[src/rtl/arb_pkg.sv]
// Grant-FSM states and starvation counter width for the fetch/data RAM arbiter.
package arb_pkg;
    localparam int STARVE_W = 4;

    typedef enum logic [1:0] {
        IDLE    = 2'd0,
        SERVE_I = 2'd1,
        SERVE_D = 2'd2
    } arb_state_t;
endpackage

[src/rtl/cpu_types_pkg.sv]
// Shared CPU word and RAM status types used by the memory-side blocks.
package cpu_types_pkg;
    localparam int WORD_W = 32;

    typedef logic [WORD_W-1:0] word_t;

    typedef enum logic [1:0] {
        FREE   = 2'd0,
        BUSY   = 2'd1,
        ACCESS = 2'd2,
        ERROR  = 2'd3
    } ramstate_t;
endpackage

[src/rtl/arb_perf_cnt.sv]
// Grant and stall counters for the RAM arbiter; compiled only with ARB_PERF_CNT_EN.
`ifdef ARB_PERF_CNT_EN
module arb_perf_cnt (
    input  logic        clk,
    input  logic        rst_n,
    input  logic        i_done,
    input  logic        d_done,
    input  logic        stall,
    output logic [31:0] i_grant_cnt,
    output logic [31:0] d_grant_cnt,
    output logic [31:0] stall_cnt
);
    // All three wrap naturally at 2^32.
    always_ff @(posedge clk or negedge rst_n) begin
        if (!rst_n) begin
            i_grant_cnt <= '0;
            d_grant_cnt <= '0;
            stall_cnt   <= '0;
        end else begin
            if (i_done) i_grant_cnt <= i_grant_cnt + 32'd1;
            if (d_done) d_grant_cnt <= d_grant_cnt + 32'd1;
            if (stall)  stall_cnt   <= stall_cnt + 32'd1;
        end
    end
endmodule
`endif

[src/rtl/pipeline_mem_arbiter.sv]
// Single-port RAM arbiter between IF fetch and MEM data ports, data-priority with fetch anti-starvation.
// Optional ARB_PERF_CNT_EN adds grant/stall performance counters.
module pipeline_mem_arbiter
    import cpu_types_pkg::*;
    import arb_pkg::*;
#(
    parameter int I_STARVE_LIMIT = 4,
    parameter int ADDR_W         = 32
) (
    input  logic              CLK,
    input  logic              nRST,
    input  logic              iREN,
    input  logic [ADDR_W-1:0] iaddr,
    output logic              ihit,
    output logic [ADDR_W-1:0] iload,
    input  logic              dREN,
    input  logic              dWEN,
    input  logic [ADDR_W-1:0] daddr,
    input  logic [ADDR_W-1:0] dstore,
    output logic              dhit,
    output logic [ADDR_W-1:0] dload,
    output logic              ramREN,
    output logic              ramWEN,
    output logic [ADDR_W-1:0] ramaddr,
    output logic [ADDR_W-1:0] ramstore,
    input  logic [ADDR_W-1:0] ramload,
    input  ramstate_t         ramstate
`ifdef ARB_PERF_CNT_EN
    ,
    output logic [31:0]       i_grant_cnt,
    output logic [31:0]       d_grant_cnt,
    output logic [31:0]       stall_cnt
`endif
);
    localparam logic [STARVE_W-1:0] LIMIT = STARVE_W'(I_STARVE_LIMIT);

    arb_state_t          state, next_state;
    logic [STARVE_W-1:0] starve_cnt;
    logic                dreq, i_done, d_done, i_forced;

    assign dreq     = dREN | dWEN;
    // A completion needs the request still present; a dropped request is an abort.
    assign i_done   = (state == SERVE_I) && iREN && (ramstate == ACCESS);
    assign d_done   = (state == SERVE_D) && dreq && (ramstate == ACCESS);
    assign i_forced = iREN && (starve_cnt == LIMIT);

    assign ihit  = i_done;
    assign dhit  = d_done;
    assign iload = i_done ? ramload : '0;
    assign dload = (d_done && !dWEN) ? ramload : '0;

    always_comb begin
        ramREN   = 1'b0;
        ramWEN   = 1'b0;
        ramaddr  = '0;
        ramstore = '0;
        case (state)
            SERVE_I: begin
                if (iREN) begin
                    ramREN  = 1'b1;
                    ramaddr = iaddr;
                end
            end
            SERVE_D: begin
                if (dWEN) begin
                    ramWEN   = 1'b1;
                    ramaddr  = daddr;
                    ramstore = dstore;
                end else if (dREN) begin
                    ramREN  = 1'b1;
                    ramaddr = daddr;
                end
            end
            default: ;
        endcase
    end

    // On completion the finished requester is masked, so the other one follows with no bubble.
    always_comb begin
        next_state = state;
        case (state)
            IDLE: begin
                if (dreq && !i_forced) next_state = SERVE_D;
                else if (iREN)         next_state = SERVE_I;
                else                   next_state = IDLE;
            end
            SERVE_I: begin
                if (!iREN)       next_state = IDLE;
                else if (i_done) next_state = dreq ? SERVE_D : IDLE;
            end
            SERVE_D: begin
                if (!dreq)       next_state = IDLE;
                else if (d_done) next_state = iREN ? SERVE_I : IDLE;
            end
            default: next_state = IDLE;
        endcase
    end

    always_ff @(posedge CLK or negedge nRST) begin
        if (!nRST) begin
            state      <= IDLE;
            starve_cnt <= '0;
        end else begin
            state <= next_state;
            if (!iREN || i_done)
                starve_cnt <= '0;
            else if (d_done && starve_cnt != LIMIT)
                starve_cnt <= starve_cnt + 1'b1;
        end
    end

`ifdef ARB_PERF_CNT_EN
    arb_perf_cnt u_perf (
        .clk         (CLK),
        .rst_n       (nRST),
        .i_done      (i_done),
        .d_done      (d_done),
        .stall       ((iREN | dreq) && !i_done && !d_done),
        .i_grant_cnt (i_grant_cnt),
        .d_grant_cnt (d_grant_cnt),
        .stall_cnt   (stall_cnt)
    );
`endif
endmodule

[config.mk]
export PLATFORM = asap7
export DESIGN_NAME = pipeline_mem_arbiter
export DESIGN_NICKNAME = d
export VERILOG_FILES = /design/src/rtl/arb_pkg.sv /design/src/rtl/cpu_types_pkg.sv /design/src/rtl/arb_perf_cnt.sv /design/src/rtl/pipeline_mem_arbiter.sv
export SDC_FILE = /design/constraint.sdc
export NUM_CORES = 1
export LEC_CHECK = 0
export ABC_AREA = 1
export BUFFER_PORTS_ARGS = -buffer_cell BUFx2_ASAP7_75t_R
export CAP_MARGIN = 20
export CELL_PAD_IN_SITES_DETAIL_PLACEMENT = 1
export CELL_PAD_IN_SITES_GLOBAL_PLACEMENT = 1
export CORE_MARGIN = 1
export CORE_UTILIZATION = 24
export CORNER = WC
export DETAILED_ROUTE_END_ITERATION = 10
export MAX_ROUTING_LAYER = M5
export PLACE_DENSITY_LB_ADDON = 0.05
export SYNTH_ARGS = -nofsm -noshare
export SYNTH_HDL_FRONTEND = slang
export SYNTH_HIERARCHICAL = 1
export SYNTH_MINIMUM_KEEP_SIZE = 0
export SYNTH_SLANG_ARGS = --single-unit
export TNS_END_PERCENT = 5
[constraint.sdc]
# times in ps, capacitances in fF
create_clock -name CLK -period 650 [get_ports CLK]
set_input_delay 65 -clock CLK [delete_from_list [all_inputs] [get_ports CLK]]
set_output_delay 65 -clock CLK [all_outputs]
set_load 0.5 [all_outputs]
Word-level counts from Yosys, hierarchy flattened:

Index checks and enable logic that the tools add are counted.

* word-level logic and storage cells: 50
* bits in read-only memories: 0
* memories: 0
* output and inout port bits: 132
* bits in writable memories: 0
* bits in latches: 0
* register bits after elaboration: 6

* $add $sub $neg: 1
* muxes and demuxes: 24
* eq/ne operators: 7
* multiply operators: 0
* reduce and logical (&&, ||, !) cells: 15
* divide/modulo/power cells: 0
* order comparisons: 0
* bitwise logic cells: 1
* shift-type cells: 0

Operators with widths (count)
* 32-bit 2-to-1 mux: 7
* 32-bit one-hot mux with 2 select lines: 1
* 2-bit 2-to-1 mux: 6
* 1-bit logical AND: 8
* 4-bit 2-to-1 mux: 2
* 1-bit 2-to-1 mux: 6
* 3-bit != test, second input constant: 2
* 2-bit one-hot mux with 3 select lines: 1
* 4-bit by 1-bit adder with 4-bit output, second input constant: 1
* 2-bit equality test, second input constant: 2
* 4-bit by 3-bit equality test with 1-bit output, second input constant: 1
* 4-bit by 3-bit != test with 1-bit output, second input constant: 1
* 1-bit zero test: 3
* 2-bit by 1-bit equality test with 1-bit output, second input constant: 1
* 2-bit zero test: 1
* 1-bit one-hot mux with 2 select lines: 1
* 2-bit AND reduction: 1
* 2-bit nonzero test: 1
* 1-bit logical OR: 1
* 1-bit OR: 1

Logic depth before layout (Yosys ltp):

Gate-level depths: netlist (run 1).

* word-level depth: 6
* gate-level depth with buffers: 7
* depth with buffers taken out: 7

Worst setup path after synthesis (run 1):

Ideal clock, no wire load.

* path type: register to output
* start point: register state[1]
* end point: output dload[10]
* data arrival time: 342.7 ps
* slack: 242.3 ps
* buffers on the path: 1
* stages on the path, launching flop included: 7
* cell sequence: DFFASRHQNx1 > INVx2 > NAND2x2 > OR3x2 > NOR2x2 > BUFx6f > AND2x4

* word-level cells in the longest chain between the ends: 5

Ends and longest elaborated chain
* from (decl): line pipeline_mem_arbiter.sv:37 `arb_state_t state, next_state;`
* from (signal assigned): line pipeline_mem_arbiter.sv:104 `state <= next_state;`
* 2-bit equality test: line pipeline_mem_arbiter.sv:44 `assign d_done = (state == SERVE_D) && dreq && (ramstate == ACCESS);`
* 1-bit logical AND (2 in series): line pipeline_mem_arbiter.sv:44
* 1-bit logical AND: line pipeline_mem_arbiter.sv:50 `assign dload = (d_done && !dWEN) ? ramload : '0;`
* 32-bit 2-to-1 mux: line pipeline_mem_arbiter.sv:50
* to (decl): line pipeline_mem_arbiter.sv:21 `output logic [ADDR_W-1:0] dload,`

No other way between the ends.

Worst setup path in the final report (run 1):

* start point: register state[1]
* end point: output dload[31]

The elaborated chain is that of the path after synthesis.

==> out/metrics.csv, run 1 <==
stage,metric,value,unit
placed_design,place_congestion,0.602,
synthesis,synth_cells,262,
synthesis,yosys.cell_types.count,22,
drt,drc,0,
clock_network,max-clock-path-buffers,2,
finish,areaGrowthSynthToFinish,64.3,%
drt,wl_m4,150,microns
critical_path,start_kind,register,
finish,layout.cells.non_filler,562,
clock_network,clkSlewWorstSetupHoldPaths,17,ps
timing,rsz0062_at_grt,no,
synthesis,ys_ff_latch,6,
timing,tightest_slew,283,ps
die,core_area,113,sq um
drt,wl_m3,492,microns
hold_path,hold_class,primary input to asynchronous set/reset pin,
finish,final_util,0.403,
drt,routed_wl,1190,microns
clock_network,cts_tree,done,
power_and_ir_drop,leakage,736,nW
die,die_h,12.7,microns
timing,setup_viol,0,
clock_network,cts.sinks,6,
drt,routedLengthm2,390,microns
grt,grt_pass1_wl,1730,microns
clock_network,cts-root-buf,BUFx4,
timing,finalClockSkew,1.27,ps
synthesis,synth_area_per_cell,0.105,sq um
critical_path,critPathMaxFanout,20,
grt,grt_max_degree,37,
synthesis,ys_warn_count,32,
placed_design,dp_hpwl,1030,microns
timing,hold_viol,0,
die,ios,267,
grt,first_global_vias,3397,
critical_path,cp_data_arrival_time,513,ps
power_and_ir_drop,peakVddDrop,0.924,mV
job,max_cap_violations,0,
drt,avgViaCountPerCell,6.18,
critical_path,worst_setup_path_end_kind,primary output,
synthesis,synth_ff_type,DFFASRHQNx1,
grt,grtUsageTotal,0.106,
drt,vias,3472,
synthesis,async_flop_share,1.00,
finish,nets,621,
critical_path,required,585,ps
clock_network,cts_setup_buffers,0,
drt,initialDrtViolationCount,57,
grt,overflow,0,
critical_path,setup.worst_path.class,register to primary output,
finish,antenna_cells,0,
drt,first_pass_iters,3,
placed_design,port_buffers,266,
synthesis,seq_area_frac_synth,0.0824,
clock_network,h-tree-depth,1,
timing,post-route-period-util,0.890,
timing,setup_tns,0,ps
die,start_util,0.245,
finish,final_layout_size_suffix_gt1_frac,0.665,
drt,routedWlPerCell,2.11,microns
power_and_ir_drop,pwr_density_cell,2670,nW/um^2
timing,drv_slew,0,
timing,slew_headroom,0.116,
die,fp.dieArea,162,sq um
synthesis,synth_area,27.6,sq um
timing,timing.fmax,1730,MHz
finish,fill_cells,877,
drt,ant_nets,0,
clock_network,cts_made_buffers,3,
die,die_x,12.7,microns
die,placementRows,39,
placed_design,place_inst,558,
clock_network,clock_latency,64,ps
run_status,outcome,completed,
timing,min_period,578,ps
synthesized netlist by cell type, types with 3 or more instances:
cell type | count | share of area
NOR2x1 | 12 | 0.038
BUFx6f | 7 | 0.037
INVx2 | 4 | 0.0085
AND3x1 | 65 | 0.21
AO32x1 | 32 | 0.14
NOR2x2 | 3 | 0.016
OAI21x1 | 6 | 0.025
BUFx2 | 36 | 0.095
AND2x4 | 30 | 0.16
AND2x2 | 6 | 0.019
INVx1 | 11 | 0.017
DFFASRHQNx1 | 6 | 0.082
AOI21x1 | 5 | 0.021
BUFx3 | 15 | 0.048
NAND2x1 | 13 | 0.041
NAND3x1 | 3 | 0.017
layer usage:
metal | up-vias | global-route usage | share of wire
M3 | 308 | 0.146 | 0.42
M1 | 1330 | - | -
M5 | 0 | 0.0585 | 0.13
M2 | 1679 | 0.159 | 0.33
M7 | - | - | 0
M4 | 155 | 0.0405 | 0.13
M6 | 0 | - | 0
metrics by stage:
step	setup slack [ps]	power [mW]	area [sq um]	hold WS, ps
2_1_floorplan	242	0.0909	27.8	36.8
3_3_place_gp	145	0.112	45.0	64.1
3_5_place_dp	138	0.113	45.0	64.2
4_1_cts	67.8	0.123	45.3	19.8
5_1_grt	53.7	0.128	45.3	19.6
6_report	71.6	0.121	45.3	19.6
path summary, 6_finish.rpt:
check / start / end / slack, ps / depth (start not counted)
max: state[1] / dload[31] / 72 / 7
max in group asynchronous: nRST / state[1] / 617 / 2
min reg2reg: starve_cnt[1] / starve_cnt[1] / 113 / 2
max reg2reg: state[0] / state[1] / 219 / 7
min: nRST / starve_cnt[2] / 20 / 2
min in group CLK: iREN / state[0] / 82 / 5
state kept, by name, summed over array words and instances, names as in the netlist:
| name | cells |
|---|---|
| starve_cnt | 4 |
| state | 2 |
cell usage in the layout (no fill, tap or decap):
| cell | n |
|---|---|
| AO21x1 | 1 |
| NAND3x1 | 3 |
| TIEHIx1 | 6 |
| INVx1 | 11 |
| NAND2x2 | 2 |
| AO32x1 | 32 |
| AND2x2 | 6 |
| BUFx6f | 1 |
| BUFx4 | 3 |
| OA21x2 | 1 |
| AND2x4 | 30 |
| OAI21x1 | 6 |
| DFFASRHQNx1 | 6 |
| NOR2x2 | 3 |
| AOI21x1 | 5 |
| BUFx2 | 271 |
| NAND2x1 | 13 |
| AND3x1 | 65 |
| NOR3x1 | 2 |
| INVx2 | 4 |
| OR3x2 | 1 |
| NOR2x1 | 12 |
final cells by class:
type,count,area (sq um),share of cell area
Timing Repair Buffer,272,19.9,0.439
Multi-Input combinational cell,182,19.6,0.432
Sequential cell,6,2.27,0.0502
Tap cell,78,2.27,0.0502
Inverter,15,0.714,0.0158
Clock buffer,3,0.306,0.00675
Tie cell,6,0.262,0.00579
worst max-delay path, stage by stage (launching register included):
cell	delay [ps]
DFFASRHQNx1	131
INVx2	30
NAND2x2	27
OR3x2	66
NOR2x2	58
BUFx6f	64
AND2x2	41
BUFx2	25
logic make-up after synthesis:
family / after synthesis / synth area share
AO/OA/AOI/OAI: 45 / 0.189
buffers and inverters: 73 / 0.205
flip-flops: 6 / 0.0824
other: 1 / 0.00158
AND/OR/NAND/NOR: 137 / 0.522
what timing repair did:
item | CTS | global route
resized for setup | 0 | 0
hold buffers | 1 | 0
hold endpoints to repair | 6 | 0
power breakdown:
part           internal, mW  switching (mW)  leakage [nW]  total [mW]
registers           0.00818         0.00303          11.7      0.0112
logic                0.0502          0.0495           719       0.100
clock network       0.00643         0.00282          4.95     0.00926
total                0.0648          0.0554           736       0.121
Power figures use the tool's default switching activity.
==> run 2, diff against run 1 <==
--- a/config.mk
+++ b/config.mk
@@ -11,7 +11,7 @@
 export CELL_PAD_IN_SITES_DETAIL_PLACEMENT = 1
 export CELL_PAD_IN_SITES_GLOBAL_PLACEMENT = 1
 export CORE_MARGIN = 1
-export CORE_UTILIZATION = 24
+export CORE_UTILIZATION = 22
 export CORNER = WC
 export DETAILED_ROUTE_END_ITERATION = 10
 export MAX_ROUTING_LAYER = M5
==> constraint.sdc (replaced) <==
# times in ps, capacitances in fF
create_clock -name CLK -period 600 [get_ports CLK]
set_input_delay 60 -clock CLK [delete_from_list [all_inputs] [get_ports CLK]]
set_output_delay 60 -clock CLK [all_outputs]
set_load 0.5 [all_outputs]
==> run 2 against run 1 <==
  * Clock power grew 10%
  * Hold slack lost 4.4 ps
  * Critical path depth shrank 1
  * Sequential power shrank 4%
  * Largest power group unchanged
==> out/metrics.csv, run 2 (synthesis results as in run 1) <==
stage,metric,value,unit,change
clock_network,clkSlewWorstSetupHoldPaths,17,ps,about the same
clock_network,cts-root-buf,BUFx4,,unchanged
timing,timing.fmax,1920,MHz,
timing,slew_headroom,0.384,,was 0.116
clock_network,cts_resized,0,,unchanged
finish,final_layout_size_suffix_gt1_frac,0.667,,was 0.665
finish,largest_reg_flops,4,,unchanged
timing,setup_viol,0,,unchanged
grt,first_global_vias,3358,,was 3397
drt,vias,3453,,was 3472
power_and_ir_drop,pwr_density_cell,2900,nW/um^2,was 2670 nW/um^2
finish,nets,624,,was 621
power_and_ir_drop,totalPowerFinal,0.133,mW,was 0.121 mW
die,placementRows,41,,was 39
power_and_ir_drop,peakVddDrop,1.00,mV,was 0.924 mV
finish,layout_common_cells,"BUFx2 (271), AND3x1 (65), AO32x1 (32)",,unchanged
grt,grtUsageTotal,0.105,,was 0.106
critical_path,cp_slowest_stage_delay,111,ps,was 131 ps
critical_path,critPathMaxFanout,13,,was 20
clock_network,cts_tree,done,,unchanged
drt,wl_m3,494,microns,was 492 microns
timing,drv_slew,0,,unchanged
drt,routedWlPerCell,2.14,microns,was 2.11 microns
critical_path,crit_path_top_delay_cell,DFFASRHQNx1,,unchanged
clock_network,h-tree-depth,1,,unchanged
critical_path,start_kind,register,,unchanged
grt,grt_pass1_wl,1830,microns,was 1730 microns
drt,wl_m4,108,microns,was 150 microns
critical_path,worst_setup_path_end_kind,primary output,,unchanged
timing,min_period,522,ps,
die,die_x,13.2,microns,was 12.7 microns
die,fp.dieArea,174,sq um,was 162 sq um
finish,top_register,starve_cnt,,unchanged
placed_design,dp_hpwl,1060,microns,was 1030 microns
grt,grt_max_degree,37,,unchanged
finish,antenna_cells,0,,unchanged
run_status,outcome,completed,,unchanged
drt,ant_nets,0,,unchanged
clock_network,cts-hold-fix-buffers,1,,unchanged
clock_network,cts.sinks,6,,unchanged
grt,overflow,0,,unchanged
timing,tightest_slew,197,ps,was 283 ps
die,die_h,13.2,microns,was 12.7 microns
timing,hold_viol,0,,unchanged
critical_path,cp_data_arrival_time,462,ps,was 513 ps
finish,areaGrowthSynthToFinish,65.6,%,was 64.3%
drt,drc,0,,unchanged
drt,avgViaCountPerCell,6.07,,was 6.18
critical_path,crit_path_cell_trace,NAND2x2 -> OR3x2 -> NOR2x2 -> BUFx5 -> AND2x4 -> BUFx2,,was INVx2 -> NAND2x2 -> OR3x2 -> NOR2x2 -> BUFx6f -> AND2x2 -> BUFx2
finish,top_regs,"starve_cnt: 4 flops, state: 2 flops",,unchanged
drt,initialDrtViolationCount,61,,was 57
die,ios,267,,unchanged
hold_path,hold_class,primary input to asynchronous set/reset pin,,unchanged
timing,rsz0062_at_grt,no,,unchanged
clock_network,cts_setup_buffers,0,,unchanged
placed_design,port_buffers,266,,unchanged
drt,routed_wl,1220,microns,was 1190 microns
critical_path,required,540,ps,was 585 ps
clock_network,clock_latency,64,ps,about the same
timing,post-route-period-util,0.870,,
die,start_util,0.224,,was 0.245
timing,setup_tns,0,ps,unchanged
finish,layout_commonest_cell,BUFx2,,unchanged
job,max_cap_violations,0,,unchanged
clock_network,cts_made_buffers,3,,unchanged
placed_design,place_congestion,0.565,,was 0.602
timing,finalClockSkew,1.69,ps,was 1.27 ps
drt,routedLengthm2,441,microns,was 390 microns
clock_network,max-clock-path-buffers,2,,unchanged
critical_path,setup.worst_path.class,register to primary output,,unchanged
die,core_area,123,sq um,was 113 sq um
power_and_ir_drop,leakage,741,nW,was 736 nW
drt,first_pass_iters,2,,was 3
-- run 2: metrics by stage --
step | hold WS (ps) | setup slack [ps] | util | instance area (sq um) | cells
2_1_floorplan | 31.8 | 197 | - | 27.8 | 267
3_3_place_gp | 60.9 | 147 | 0.368 | 45.3 | 565
3_5_place_dp | 60.6 | 146 | 0.368 | 45.3 | 565
4_1_cts | 15.1 | 74.8 | 0.371 | 45.7 | 569
5_1_grt | 14.5 | 59.6 | 0.371 | 45.7 | 569
6_report | 15.2 | 78.0 | 0.371 | 45.7 | 569
-- run 2: final timing paths --
path	startpoint	end	slack, ps	cells after the start
setup / recovery	state[0]	dload[9]	78	6
hold / removal	nRST	starve_cnt[3]	15	2
setup reg to reg	state[0]	state[1]	174	7
hold reg to reg	starve_cnt[1]	starve_cnt[1]	113	2
max in group asynchronous	nRST	starve_cnt[1]	571	2
min in group CLK	iREN	state[0]	73	5
-- run 2: worst max-delay path, delay by kind of cell, from the launching register on --
| family | cells | cell delay [ps] |
|---|---|---|
| simple gates | 4 | 189 |
| buf+inv | 2 | 95 |
| flops | 1 | 111 |
-- run 2: where the power goes --
group / leakage (nW) / internal [mW] / switching [mW]
logic: 725 / 0.0556 / 0.0553
registers: 11.7 / 0.00886 / 0.00191
clock network: 4.95 / 0.00697 / 0.00320
total: 741 / 0.0714 / 0.0604
-- run 2: layout make-up --
cell class	instances	area [sq um]
Inverter	15	0.714
Clock buffer	3	0.306
Tap cell	82	2.39
Fill cell	908	77.4
Timing Repair Buffer	275	20.1
Sequential cell	6	2.27
Multi-Input combinational cell	182	19.6
Tie cell	6	0.262
-- run 2: routing by layer --
layer  up-vias  share of wire  global-route usage
M1        1336              -                   -
M2        1618           0.36               0.165
M3         315           0.41               0.140
M4         184          0.089              0.0346
M5           0           0.14              0.0595
M6           0              0                   -
M7           -              0                   -
